==> src/rtl/reset_seq_pkg.sv <==
// Shared types and helpers for the VGA-domain reset sequencer.
//   rs_state_t : sequencer FSM states
//   rs_cause_t : encoding of the last reset cause reported on the cause port
//   cnt_width  : bits needed to hold 0..max_count (never less than 1)
package reset_seq_pkg;

    typedef enum logic [1:0] {
        ASSERT,
        WAIT_LOCK,
        RELEASE,
        RUN
    } rs_state_t;

    typedef enum logic [1:0] {
        CAUSE_POR,
        CAUSE_LOCK,
        CAUSE_BTN,
        CAUSE_SW
    } rs_cause_t;

    function automatic int cnt_width(input int unsigned max_count);
        return (max_count < 1) ? 1 : int'($clog2(max_count + 1));
    endfunction

endpackage

==> src/rtl/sync_debounce.sv <==
// Push-button conditioner: synchronises the asynchronous active-low button into VGA_CLK
// and reports a press once DEBOUNCE_CYCLES consecutive low samples have been seen.
// Ports:
//   VGA_CLK     in  sole clock
//   rst         in  synchronous active-high reset
//   btn_n       in  raw active-low push-button (asynchronous)
//   btn_pressed out debounced press, high while the button stays held
module sync_debounce
    import reset_seq_pkg::*;
#(
    parameter int unsigned SYNC_STAGES     = 2,
    parameter int unsigned DEBOUNCE_CYCLES = 65536
) (
    input  logic VGA_CLK,
    input  logic rst,
    input  logic btn_n,
    output logic btn_pressed
);

    localparam int DbW = cnt_width(DEBOUNCE_CYCLES);

    logic [SYNC_STAGES-1:0] btn_sync_q;
    logic [DbW-1:0]         low_cnt_q;

    always_ff @(posedge VGA_CLK) begin
        if (rst) begin
            // Synchroniser holds the released (high) level so reset never looks like a press.
            btn_sync_q <= '1;
            low_cnt_q  <= '0;
        end else begin
            btn_sync_q <= {btn_sync_q[SYNC_STAGES-2:0], btn_n};
            if (btn_sync_q[SYNC_STAGES-1]) begin
                low_cnt_q <= '0;
            end else if (low_cnt_q != DbW'(DEBOUNCE_CYCLES)) begin
                low_cnt_q <= low_cnt_q + 1'b1;
            end
        end
    end

    // Counter saturates at DEBOUNCE_CYCLES, so the press holds for as long as the button does.
    assign btn_pressed = (low_cnt_q == DbW'(DEBOUNCE_CYCLES));

endmodule

==> src/rtl/reset_sequencer.sv <==
// Reset controller for the VGA clock domain. Merges master reset, PLL lock, a debounced
// push-button and a software request, stretches any fault to at least STRETCH_CYCLES,
// waits for LOCK_STABLE cycles of lock, then releases NUM_STAGES resets in order
// (stage 0 first) STAGE_GAP cycles apart.
// Ports:
//   VGA_CLK in  sole clock
//   rst     in  synchronous active-high master reset
//   locked  in  PLL lock (asynchronous)
//   btn_n   in  active-low push-button (asynchronous)
//   sw_req  in  synchronous software reset request
//   rst_out out active-high stage resets, thermometer coded
//   ready   out high only while running
//   cause   out last reset cause (POR, LOCK_LOSS, BUTTON, SOFTWARE)
module reset_sequencer
    import reset_seq_pkg::*;
#(
    parameter int unsigned NUM_STAGES      = 3,
    parameter int unsigned SYNC_STAGES     = 2,
    parameter int unsigned STRETCH_CYCLES  = 1024,
    parameter int unsigned LOCK_STABLE     = 256,
    parameter int unsigned STAGE_GAP       = 16,
    parameter int unsigned DEBOUNCE_CYCLES = 65536
) (
    input  logic                  VGA_CLK,
    input  logic                  rst,
    input  logic                  locked,
    input  logic                  btn_n,
    input  logic                  sw_req,
    output logic [NUM_STAGES-1:0] rst_out,
    output logic                  ready,
    output logic [1:0]            cause
);

    localparam int unsigned MaxAB  = (STRETCH_CYCLES > LOCK_STABLE) ? STRETCH_CYCLES
                                                                     : LOCK_STABLE;
    localparam int unsigned MaxAll = (MaxAB > STAGE_GAP) ? MaxAB : STAGE_GAP;
    localparam int          CntW   = cnt_width(MaxAll - 1);
    localparam int          IdxW   = cnt_width(NUM_STAGES - 1);

    rs_state_t              state_q;
    rs_cause_t              cause_q;
    logic [CntW-1:0]        cnt_q;
    logic [IdxW-1:0]        idx_q;
    logic [NUM_STAGES-1:0]  rst_out_q;
    logic                   ready_q;
    logic [SYNC_STAGES-1:0] lock_sync_q;

    logic      locked_s;
    logic      btn_pressed;
    logic      lock_fault;
    logic      fault;
    rs_cause_t fault_cause;

    always_ff @(posedge VGA_CLK) begin
        if (rst) begin
            lock_sync_q <= '0;
        end else begin
            lock_sync_q <= {lock_sync_q[SYNC_STAGES-2:0], locked};
        end
    end
    assign locked_s = lock_sync_q[SYNC_STAGES-1];

    sync_debounce #(
        .SYNC_STAGES     (SYNC_STAGES),
        .DEBOUNCE_CYCLES (DEBOUNCE_CYCLES)
    ) u_btn (
        .VGA_CLK     (VGA_CLK),
        .rst         (rst),
        .btn_n       (btn_n),
        .btn_pressed (btn_pressed)
    );

    // Loss of lock only counts once the pipeline has started coming out of reset.
    assign lock_fault  = ~locked_s & ((state_q == RELEASE) | (state_q == RUN));
    assign fault       = sw_req | btn_pressed | lock_fault;
    assign fault_cause = lock_fault  ? CAUSE_LOCK :
                         btn_pressed ? CAUSE_BTN  : CAUSE_SW;

    // rst_out while releasing: stages 0..idx are out of reset, the rest still held.
    function automatic logic [NUM_STAGES-1:0] release_mask(input logic [IdxW-1:0] idx);
        logic [NUM_STAGES-1:0] m;
        for (int unsigned s = 0; s < NUM_STAGES; s++) begin
            m[s] = (s > 32'(idx));
        end
        return m;
    endfunction

    // Outputs are loaded alongside the state they belong to, so they change on the same edge.
    always_ff @(posedge VGA_CLK) begin
        if (rst) begin
            state_q   <= ASSERT;
            cnt_q     <= '0;
            idx_q     <= '0;
            rst_out_q <= '1;
            ready_q   <= 1'b0;
            cause_q   <= CAUSE_POR;
        end else if (fault) begin
            // A held fault keeps cnt at 0, so the stretch restarts when the fault goes away.
            state_q   <= ASSERT;
            cnt_q     <= '0;
            idx_q     <= '0;
            rst_out_q <= '1;
            ready_q   <= 1'b0;
            cause_q   <= fault_cause;
        end else begin
            unique case (state_q)
                ASSERT: begin
                    if (cnt_q == CntW'(STRETCH_CYCLES - 1)) begin
                        state_q <= WAIT_LOCK;
                        cnt_q   <= '0;
                    end else begin
                        cnt_q <= cnt_q + 1'b1;
                    end
                end
                WAIT_LOCK: begin
                    if (!locked_s) begin
                        cnt_q <= '0;
                    end else if (cnt_q == CntW'(LOCK_STABLE - 1)) begin
                        state_q   <= RELEASE;
                        cnt_q     <= '0;
                        idx_q     <= '0;
                        rst_out_q <= release_mask('0);
                    end else begin
                        cnt_q <= cnt_q + 1'b1;
                    end
                end
                RELEASE: begin
                    if (cnt_q == CntW'(STAGE_GAP - 1)) begin
                        cnt_q <= '0;
                        if (idx_q == IdxW'(NUM_STAGES - 1)) begin
                            state_q   <= RUN;
                            rst_out_q <= '0;
                            ready_q   <= 1'b1;
                        end else begin
                            idx_q     <= idx_q + 1'b1;
                            rst_out_q <= release_mask(idx_q + 1'b1);
                        end
                    end else begin
                        cnt_q <= cnt_q + 1'b1;
                    end
                end
                RUN: begin
                    state_q <= RUN;
                end
                default: begin
                    state_q <= ASSERT;
                end
            endcase
        end
    end

    assign rst_out = rst_out_q;
    assign ready   = ready_q;
    assign cause   = cause_q;

endmodule

==> config.mk <==
export PLATFORM = asap7
export DESIGN_NAME = reset_sequencer
export DESIGN_NICKNAME = d
export VERILOG_FILES = /design/src/rtl/reset_seq_pkg.sv /design/src/rtl/sync_debounce.sv /design/src/rtl/reset_sequencer.sv
export SDC_FILE = /design/constraint.sdc
export NUM_CORES = 1
export LEC_CHECK = 0
export ABC_AREA = 1
export BUFFER_PORTS_ARGS = -buffer_cell BUFx2_ASAP7_75t_R
export CORE_ASPECT_RATIO = 0.75
export CORE_MARGIN = 1
export CORE_UTILIZATION = 30
export CORNER = TC
export CTS_BUF_LIST = BUFx2_ASAP7_75t_R BUFx4_ASAP7_75t_R BUFx8_ASAP7_75t_R
export DETAILED_ROUTE_END_ITERATION = 8
export PLACE_DENSITY = 0.44
export REMOVE_ABC_BUFFERS = 1
export SETUP_SLACK_MARGIN = 2.0
export SLEW_MARGIN = 30
export SYNTH_ARGS = -nofsm -noshare
export SYNTH_HDL_FRONTEND = slang
export SYNTH_SLANG_ARGS = --single-unit
==> constraint.sdc <==
# times in ps, capacitances in fF
create_clock -name VGA_CLK -period 536 [get_ports VGA_CLK]
set_input_delay 160.8 -clock VGA_CLK [delete_from_list [all_inputs] [get_ports VGA_CLK]]
set_output_delay 160.8 -clock VGA_CLK [all_outputs]
set_load 10 [all_outputs]
==> metrics.md, run 1 <==
| Metric | Value |
|---|---|
| CP cell instances | `INVx1 > BUFx2` |
| Initial drt markers | `28` |
| CTS tree | `built` |
| Hold Buf Count CTS | `0` |
| Status | `finished clean` |
| Final WL | `518 microns` |
| Class of the worst hold path | `flip-flop to flip-flop` |
| Top cell type's share of synthesized area | `35.7%` |
| Mean Syn Cell Area | `0.124 sq um` |
| CP startpoint kind | `flip-flop` |
| #FFs+latches synth | `41` |
| Share of cells above drive strength 1 | `19.6%` |
| Nets | `289` |
| Placed Cells | `343` |
| PostCTS Resize Cnt | `0` |
| Most frequent cells in the layout | `NAND2x1, DFFHQNx1, NOR2x1` |
| Clk slew on worst S/H paths | `24 ps` |
| IO Count | `11` |
| Max incr delay on CP | `51 ps` |
| TritonCTS Buffers | `5` |
| Post-synthesis simple-gate area fraction | `39.7%` |
| Mapped Area | `33.4 sq um` |
| Starting Density | `30.9%` |
| Distinct cells, synth | `26` |
| Cell Pwr Density | `4100 nW/um^2` |
| Maximum vdd drop | `1.05 mV` |
| Vias | `2004` |
| Post-CTS setup buffer count | `0` |
| Slew headroom | `68.3%` |
| Post-Layout Cell Count | `351` |
| Crit path time final | `327 ps` |
| Synth Warn # | `1` |
| Number of H-tree levels | `2` |
| DRC Markers | `0` |
| Vias in the first global route | `1848` |
| Synth top area cells | `DFFHQNx1, NAND2x1, NOR2x1` |
| DR WL/cell | `1.48 microns` |
| CP max-delay cell | `DFFHQNx1` |
| Leak | `31.5 nW` |
| Root Driver | `BUFx4` |
| First-pass DRT Iterations | `3` |
| Largest family of logic cells by synthesized area | `simple AND/OR/NAND/NOR gates` |
| Worst-Margin Slew | `102 ps` |
| Hold Vio Cnt, Final | `0` |
| CTS Sinks | `41` |
| Antenna cells | `0` |
| Post-layout util | `33.8%` |
| Port Buffers | `10` |
| Critical Path AT | `167 ps` |
| RSZ-0062 raised after global routing | `false` |
| Die Wd | `14.2 microns` |
| CP Class | `flip-flop to output port` |
| Die area | `158 sq um` |
| DP HPWL | `403 microns` |
| Grt total ovfl | `0` |
| Fmax | `3.05 GHz` |
| Post-synthesis sequential area ratio | `35.7%` |
| Worst Setup End Kind | `output port` |
| Part of the cycle the worst path needs | `61.1%` |
| GRT Total Usage | `4.40%` |
| Final Max Tran Viols | `0` |
| Max cap viols | `0` |
| Most common cell after layout, fill and taps aside | `NAND2x1` |
| Via/cell ratio | `5.71` |
| Max Clock Skew | `3.46 ps` |
| Pin count of the biggest net entering global routing | `16` |
| Worst skew pair latency | `57 ps` |
| WP data required | `375 ps` |
| P&R area growth vs syn | `9.46%` |
| Cell count after synthesis | `269` |
| Largest area contributor in the netlist | `DFFHQNx1` |
| Num rows | `33` |
| CP max FO | `2` |
| XOR/XNOR share of the synthesized area | `2.40%` |
| Setup_tns | `0 ps` |
| Adder-Cell Fraction of Synth Area | `0%` |
| RD Place Congestion | `0.503` |
| Antenna Nets Post-Route | `0` |
| First-pass GRT wire length | `870 microns` |
| Clk buf depth | `2` |
| Compound-cell area share of the yosys netlist | `16.5%` |
| Total power | `0.150 mW` |
| Die Y | `11.1 microns` |
| Final setup vio count | `0` |
| Core area | `108 sq um` |
[registers in the layout, indices dropped and copies added, names as in the netlist]
name and count:
u_btn.low_cnt_q 17, cnt_q 10, rst_out 3, cause 2, idx_q 2, lock_sync_q 2, state_q 2, u_btn.btn_sync_q 2
ready 1
[metal layers]
layer	wire (microns)	vias to the layer above	GRT usage, %
M1	-	882	-
M2	280	1072	11.9
M3	203	40	6.80
M4	22	10	1.54
M5	11	0	1.49
M6	0	0	0
M7	0	-	0
[path summary, 6_finish.rpt]
check	startpoint	to	slack, ps	cells past startpoint
setup / recovery	rst_out[1]	rst_out[1]	209	2
hold / removal	u_btn.btn_sync_q[0]	u_btn.btn_sync_q[1]	48	1
setup reg to reg	state_q[1]	cnt_q[3]	252	7
hold reg to reg	u_btn.btn_sync_q[0]	u_btn.btn_sync_q[1]	48	1
[synth_stat cells]
master    number
NOR3x1         6
INVx2          2
AND2x2        10
AO22x1         1
OR3x1          5
NAND3x1        6
BUFx6f         1
INVx1         32
NAND2x2        4
OA211x2        1
DFFHQNx1      41
AOI21x1       17
BUFx2          1
OA21x2         7
AND3x1        13
OAI21x1       16
NOR2x1        38
XOR2x2         2
NOR2x2         6
NAND2x1       45
OR2x2          1
XNOR2x2        3
AO21x1         8
INVx4          1
INVx3          1
OR4x1          1
[cell type report]
type,instances,area (sq um)
flip-flops and latches,41,12.0
multi-input cells,190,19.6
well taps,66,1.92
clock buffers,8,0.729
inverters,36,1.68
repair buffers,10,0.729
fillers,526,71.6
[where the power goes]
| part | total [mW] | switching, mW | internal [mW] |
|---|---|---|---|
| clock network | 0.0508 | 0.0284 | 0.0224 |
| registers | 0.0916 | 0.000832 | 0.0907 |
| logic | 0.00767 | 0.00490 | 0.00274 |
| total | 0.150 | 0.0342 | 0.116 |
[through the flow]
step / setup slack [ps] / area (sq um) / hold WS, ps
after global routing: 201 / 36.6 / 51.7
final: 209 / 36.6 / 48.3
after detailed placement: 181 / 35.9 / 46.9
after global placement: 183 / 35.9 / 49.4
after floorplan: 233 / 33.2 / 45.7
after CTS: 206 / 36.6 / 48.9
[kinds of logic after synthesis]
logic type	after synthesis
AO/OA/AOI/OAI	50
AND/OR/NAND/NOR	135
buffers and inverters	38
flip-flops	41
XOR/XNOR	5
[worst max-delay path: cells and delay by family, from the launching register on]
family	cells	cell delay (ps)
buffers and inverters	2	58
flip-flops	1	51
(Power assumes the default switching activity.)
==> run 2, diff against run 1 <==
==> constraint.sdc (replaced) <==
# times in ps, capacitances in fF
create_clock -name VGA_CLK -period 310 [get_ports VGA_CLK]
set_input_delay 93 -clock VGA_CLK [delete_from_list [all_inputs] [get_ports VGA_CLK]]
set_output_delay 93 -clock VGA_CLK [all_outputs]
set_load 10 [all_outputs]
==> run 2 against run 1 <==
Compared with the run above: via count up 0.35%; critical path depth up 5; core utilization up 0.22 points; die area unchanged; sequential cell count unchanged; routed wire length up 1.9%; first-iteration DRC count down 32%; combinational power up 76%; clock power up 64%; sequential share of layout area down 0.21 points; critical path type is now flip-flop to flip-flop; largest cell class unchanged; highest routed layer unchanged.
==> metrics.md, run 2 (synthesis results as in run 1) <==
| Metric | Value |
|---|---|
| Status | `finished clean` |
| Cell Pwr Density | `6920 nW/um^2 (+69%)` |
| Total power | `0.255 mW (+70%)` |
| CTS tree | `built` |
| Number of H-tree levels | `2 (unchanged)` |
| Largest reg by FF count | `u_btn.low_cnt_q` |
| Dpl ws | `35.7 ps (-145 ps)` |
| PostCTS Resize Cnt | `0 (unchanged)` |
| Vias | `2011 (+0.35%)` |
| Root Driver | `BUFx4` |
| Switching Power | `0.0617 mW (+81%)` |
| CP startpoint kind | `flip-flop` |
| Starting Density | `30.9% (unchanged)` |
| Setup_tns | `0 ps (unchanged)` |
| CP cell instances | `INVx2 > NAND2x2 > AND2x2 > OAI21x1 > NOR2x2 > OAI21x1 > NOR2x1` |
| GRT Total Usage | `4.42% (+0.018 points)` |
| Maximum vdd drop | `1.72 mV (+64%)` |
| Final Max Tran Viols | `0 (unchanged)` |
| Vias in the first global route | `1830 (-0.97%)` |
| CP max-delay cell | `DFFHQNx1` |
| Internal cell power | `0.193 mW (+67%)` |
| WP data required | `353 ps (-22 ps)` |
| RSZ-0062 raised after global routing | `false` |
| Final setup vio count | `0 (unchanged)` |
| First-pass GRT wire length | `855 microns (-1.7%)` |
| First-pass DRT Iterations | `3 (unchanged)` |
| Placed instance area | `36.2 sq um (+0.89%)` |
| Core area | `108 sq um (unchanged)` |
| Final WS setup | `38.6 ps (-170 ps)` |
| CP max FO | `9 (+7)` |
| Num rows | `33 (unchanged)` |
| Worst-Margin Slew | `107 ps (+5.01 ps)` |
| Post-CTS setup buffer count | `0 (unchanged)` |
| Clock Power Share | `32.7% (-1.2 points)` |
| Part of the cycle the worst path needs | `87.5%` |
| Max Clock Skew | `3.75 ps (+0.284 ps)` |
| Final WL | `528 microns (+1.9%)` |
| DP HPWL | `425 microns (+5.5%)` |
| DR WL/cell | `1.50 microns (+1.4%)` |
| Antenna cells | `0 (unchanged)` |
| Port Buffers | `10 (unchanged)` |
| Initial drt markers | `19 (-32%)` |
| Crit path time final | `271 ps` |
| Worst path most repeated cell | `OAI21x1` |
| CP Class | `flip-flop to flip-flop` |
| CTS Sinks | `41 (unchanged)` |
| Worst hold slack | `49.2 ps (+0.828 ps)` |
| Post-layout util | `34.0% (+0.22 points)` |
| Slew headroom | `66.7% (-1.6 points)` |
| Critical Path AT | `314 ps (+148 ps)` |
| Clk buf depth | `2 (unchanged)` |
| Antenna Nets Post-Route | `0 (unchanged)` |
| Final-layout fill cell count | `551 (+4.8%)` |
| Hold Vio Cnt, Final | `0 (unchanged)` |
| Hold Buf Count CTS | `0 (unchanged)` |
| Design Area, Final | `36.8 sq um (+0.64%)` |
| Sw frac | `24.2% (+1.4 points)` |
| Die area | `158 sq um (unchanged)` |
| Fmax | `3.69 GHz` |
| Max FFs per register | `17 (unchanged)` |
| Reg power frac | `62.1% (+1.1 points)` |
| Share of cells above drive strength 1 | `20.2% (+0.56 points)` |
| Most common cell after layout, fill and taps aside | `NAND2x1` |
| RD Place Congestion | `0.511 (+1.7%)` |
| Die Y | `11.1 microns (unchanged)` |
| TritonCTS Buffers | `5 (unchanged)` |
| P&R area growth vs syn | `10.2%` |
| Max incr delay on CP | `88 ps (+37 ps)` |
| Nets | `292 (+1.0%)` |
| Placed Cells | `346 (+0.87%)` |
| DRC Markers | `0 (unchanged)` |
| Max cap viols | `0 (unchanged)` |
| Leak | `32.2 nW (+2.2%)` |
| Via/cell ratio | `5.70 (-0.22%)` |
| Grt total ovfl | `0 (unchanged)` |
| Pin count of the biggest net entering global routing | `13 (-3)` |
| Clk slew on worst S/H paths | `25 ps (about the same)` |
| Gate power share | `5.3% (+0.2 points)` |
| Worst Setup End Kind | `flip-flop` |
| Worst skew pair latency | `57 ps (about the same)` |
| Post-Layout Cell Count | `353 (+0.57%)` |
| Most frequent cells in the layout | `NAND2x1, DFFHQNx1, NOR2x1` |
| Die Wd | `14.2 microns (unchanged)` |
| IO Count | `11 (unchanged)` |
| Class of the worst hold path | `flip-flop to flip-flop` |
-- run 2: changes by cell type in the layout (fill, tap and decap cells not counted) --
cell | before | now
BUFx2 | 13 | 10
INVx2 | 2 | 3
BUFx6f | 0 | 1
BUFx3 | 0 | 2
INVx3 | 1 | 2
-- run 2: power by group through the flow --
stage          clock (mW)  sequential [mW]  combinational, mW
2_1_floorplan           0            0.165             0.0105
3_3_place_gp            0            0.165             0.0137
3_5_place_dp            0            0.165             0.0137
4_1_cts            0.0864            0.158             0.0138
5_1_grt            0.0912            0.158             0.0143
6_report           0.0833            0.158             0.0135
-- run 2: path summary, 6_finish.rpt --
path	cells past startpoint	start	slack, ps	endpoint
hold reg to reg	1	lock_sync_q[0]	49	lock_sync_q[1]
setup / recovery	7	state_q[1]	39	cnt_q[1]
setup reg to reg	7	state_q[1]	39	cnt_q[1]
hold / removal	1	lock_sync_q[0]	49	lock_sync_q[1]
-- run 2: final cells by class --
class                      instances  area, sq um  area share, %
clock inverter                     2        0.131          0.356
timing repair buffer              13         1.05           2.85
inverter                          36         1.68           4.55
sequential                        41         12.0           32.4
multi-input combinational        190         19.6           53.2
clock buffer                       5        0.510           1.39
tap                               66         1.92           5.22
-- run 2: critical path, delay by kind of cell (launching register included) --
kind	cells	cell delay [ps]
AO/OA/AOI/OAI	2	61
AND/OR/NAND/NOR	4	86
buffers and inverters	1	19
flip-flops	1	88
-- run 2: routing by layer --
layer,vias to the layer above,track usage (%),wire [microns],part of all wire (%)
M4,10,1.74,26,4.9
M7,-,0,0,0
M1,887,-,-,-
M2,1063,12.3,297,56
M5,0,1.58,11,2.1
M3,51,6.31,192,36
M6,0,0,0,0
==> run 3, diff against run 2 <==
--- a/config.mk
+++ b/config.mk
@@ -13,7 +13,6 @@
 export CORNER = TC
 export CTS_BUF_LIST = BUFx2_ASAP7_75t_R BUFx4_ASAP7_75t_R BUFx8_ASAP7_75t_R
 export DETAILED_ROUTE_END_ITERATION = 8
-export PLACE_DENSITY = 0.44
 export REMOVE_ABC_BUFFERS = 1
 export SETUP_SLACK_MARGIN = 2.0
 export SLEW_MARGIN = 30
==> run 3 against run 2 <==
Compared with the run above: non-clock buffer count increased by 1; final cell count increased by 0.28%; core utilization about the same; maximum frequency decreased by 0.44%; combinational power about the same; first-iteration DRC count increased by 42%; largest cell class unchanged; clock skew about the same.
==> metrics.md, run 3 (synthesis results as in run 1) <==
| Metric | Value |
|---|---|
| Number of H-tree levels | `2 (unchanged)` |
| Starting Density | `30.9% (unchanged)` |
| CP startpoint | `state_q[1]` |
| Max FFs per register | `17 (unchanged)` |
| Worst path most repeated cell | `OAI21x1` |
| Port Buffers | `10 (unchanged)` |
| Final WL | `499 microns (-5.5%)` |
| Final-layout fill cell count | `503 (-8.7%)` |
| Maximum vdd drop | `1.76 mV (+2.3%)` |
| Largest reg by FF count | `u_btn.low_cnt_q` |
| Max Clock Skew | `3.77 ps (+0.0238 ps)` |
| CTS Sinks | `41 (unchanged)` |
| Antenna cells | `0 (unchanged)` |
| Worst Setup End Kind | `flip-flop` |
| Fmax | `3.67 GHz (-0.44%)` |
| Worst r2r src | `state_q[1]` |
| Post-layout util | `34.1% (about the same)` |
| Clk buf depth | `2 (unchanged)` |
| DR WL/cell | `1.41 microns (-5.8%)` |
| Core area | `108 sq um (unchanged)` |
| CP Buf/Inv Count | `1 (unchanged)` |
| RD Place Congestion | `0.530 (+3.7%)` |
| Internal cell power | `0.193 mW (about the same)` |
| R2r setup slk | `37 ps (about the same)` |
| DRC Markers | `0 (unchanged)` |
| M4 Routed Length | `29 microns (+12%)` |
| Hold Vio Cnt, Final | `0 (unchanged)` |
| Sw frac | `24.1% (-0.097 points)` |
| P&R area growth vs syn | `10.2% (about the same)` |
| Num rows | `33 (unchanged)` |
| Worst path depth | `7 (unchanged)` |
| Die Wd | `14.2 microns (unchanged)` |
| GRT Total Usage | `4.32% (-0.099 points)` |
| Vias in the first global route | `1888 (+3.2%)` |
| RSZ-0062 raised after global routing | `false` |
| Die area | `158 sq um (unchanged)` |
| Crit path time final | `273 ps (+1.21 ps)` |
| Most frequent cells in the layout | `NAND2x1, DFFHQNx1, NOR2x1` |
| Grt total ovfl | `0 (unchanged)` |
| First-pass GRT wire length | `862 microns (+0.82%)` |
| Initial drt markers | `27 (+8)` |
| Leak | `32.1 nW (-0.23%)` |
| CP startpoint kind | `flip-flop` |
| CP cell instances | `INVx2 > NAND2x2 > AND2x2 > OAI21x1 > NOR2x2 > OAI21x1 > NOR2x1` |
| CTS tree | `built` |
| Slew headroom | `67.8% (+1.1 points)` |
| Pin count of the biggest net entering global routing | `13 (unchanged)` |
| Max incr delay on CP | `88 ps (about the same)` |
| CP max FO | `9 (unchanged)` |
| Final Max Tran Viols | `0 (unchanged)` |
| Reg power frac | `62.1% (about the same)` |
| Setup_tns | `0 ps (unchanged)` |
| M2 wire length | `264 microns (-11%)` |
| Worst r2r path cells | `7 (unchanged)` |
| Gate power share | `5.4% (about the same)` |
| WL M3 | `194 microns (+1.0%)` |
| Die Y | `11.1 microns (unchanged)` |
| Cell Pwr Density | `6910 nW/um^2 (-0.13%)` |
| Final setup vio count | `0 (unchanged)` |
| PostCTS Resize Cnt | `0 (unchanged)` |
| Share of cells above drive strength 1 | `20.5% (+0.28 points)` |
| Status | `finished clean` |
| Worst Setup EP | `cnt_q[7]` |
| Max cap viols | `0 (unchanged)` |
| First-pass DRT Iterations | `2 (-1)` |
| TritonCTS Buffers | `5 (unchanged)` |
| R2R Path End | `cnt_q[7]` |
| Crit-path leading delay family | `flip-flops` |
| CP Class | `flip-flop to flip-flop` |
| Part of the cycle the worst path needs | `87.9% (+0.39 points)` |
| Worst-Margin Slew | `103 ps (-3.52 ps)` |
| Nets | `293 (+0.34%)` |
| Clock Power Share | `32.5% (-0.2 points)` |
| Worst skew pair latency | `57 ps (about the same)` |
| Clk slew on worst S/H paths | `25 ps (about the same)` |
| IO Count | `11 (unchanged)` |
| Class of the worst hold path | `flip-flop to flip-flop` |
| CP max-delay cell | `DFFHQNx1` |
| Vias | `2024 (+0.65%)` |
| Post-CTS setup buffer count | `0 (unchanged)` |
| WP data required | `353 ps (about the same)` |
| Hold Buf Count CTS | `0 (unchanged)` |
| Root Driver | `BUFx4` |
| Critical Path AT | `316 ps (+2 ps)` |
| Antenna Nets Post-Route | `0 (unchanged)` |
| DP HPWL | `398 microns (-6.4%)` |
| Via/cell ratio | `5.72 (+0.36%)` |
| Most common cell after layout, fill and taps aside | `NAND2x1` |
| Switching Power | `0.0614 mW (-0.45%)` |
-- run 3: changes by cell type in the layout (fill, tap and decap cells not counted) --
| cell | previous run | this run |
|---|---|---|
| BUFx6f | 1 | 0 |
| BUFx3 | 2 | 4 |
-- run 3: metal layers --
layer | share of wire, % | up-vias | global-route usage (%)
M7 | 0 | - | 0
M6 | 0 | 0 | 0
M5 | 2.2 | 0 | 1.49
M4 | 5.8 | 9 | 1.59
M3 | 39 | 55 | 6.52
M2 | 53 | 1071 | 11.8
M1 | - | 889 | -
-- run 3: worst min path at each step --
| stage | start | endpoint | slack [ps] | cells past startpoint |
|---|---|---|---|---|
| final | u_btn.btn_sync_q[0] | u_btn.btn_sync_q[1] | 42 | 1 |
| after global routing | u_btn.btn_sync_q[0] | u_btn.btn_sync_q[1] | 42 | 1 |
| after detailed placement | u_btn.btn_sync_q[0] | u_btn.btn_sync_q[1] | 46 | 1 |
| after global placement | u_btn.btn_sync_q[0] | u_btn.btn_sync_q[1] | 46 | 1 |
| after CTS | u_btn.btn_sync_q[0] | u_btn.btn_sync_q[1] | 43 | 1 |
| after floorplan | u_btn.btn_sync_q[0] | u_btn.btn_sync_q[1] | 46 | 1 |
-- run 3: metrics by stage --
step | instance area (sq um) | setup slack, ps | hold slack (ps) | total power, mW | instances
after floorplan | 33.2 | 45.5 | 45.7 | 0.175 | 267
after global placement | 36.2 | 40.6 | 46.3 | 0.179 | 347
after detailed placement | 36.2 | 37.6 | 46.2 | 0.179 | 347
after CTS | 36.9 | 37.1 | 42.9 | 0.258 | 354
after global routing | 36.9 | 21.7 | 42.3 | 0.263 | 354
final | 36.9 | 37.4 | 42.1 | 0.255 | 354
-- run 3: power groups by stage --
| stage | logic (mW) | clock network [mW] | registers, mW |
|---|---|---|---|
| after floorplan | 0.0105 | 0 | 0.165 |
| after global placement | 0.0138 | 0 | 0.165 |
| after detailed placement | 0.0139 | 0 | 0.165 |
| after CTS | 0.0139 | 0.0853 | 0.158 |
| after global routing | 0.0145 | 0.0902 | 0.158 |
| final | 0.0137 | 0.0829 | 0.158 |
-- run 3: area by class of cell --
cell class / count / area [sq um] / share of cell area [%]
tap: 66 / 1.92 / 5.22
multi-input combinational: 190 / 19.6 / 53.1
clock inverter: 2 / 0.131 / 0.356
clock buffer: 5 / 0.510 / 1.38
sequential: 41 / 12.0 / 32.4
timing repair buffer: 14 / 1.08 / 2.93
inverter: 36 / 1.68 / 4.55
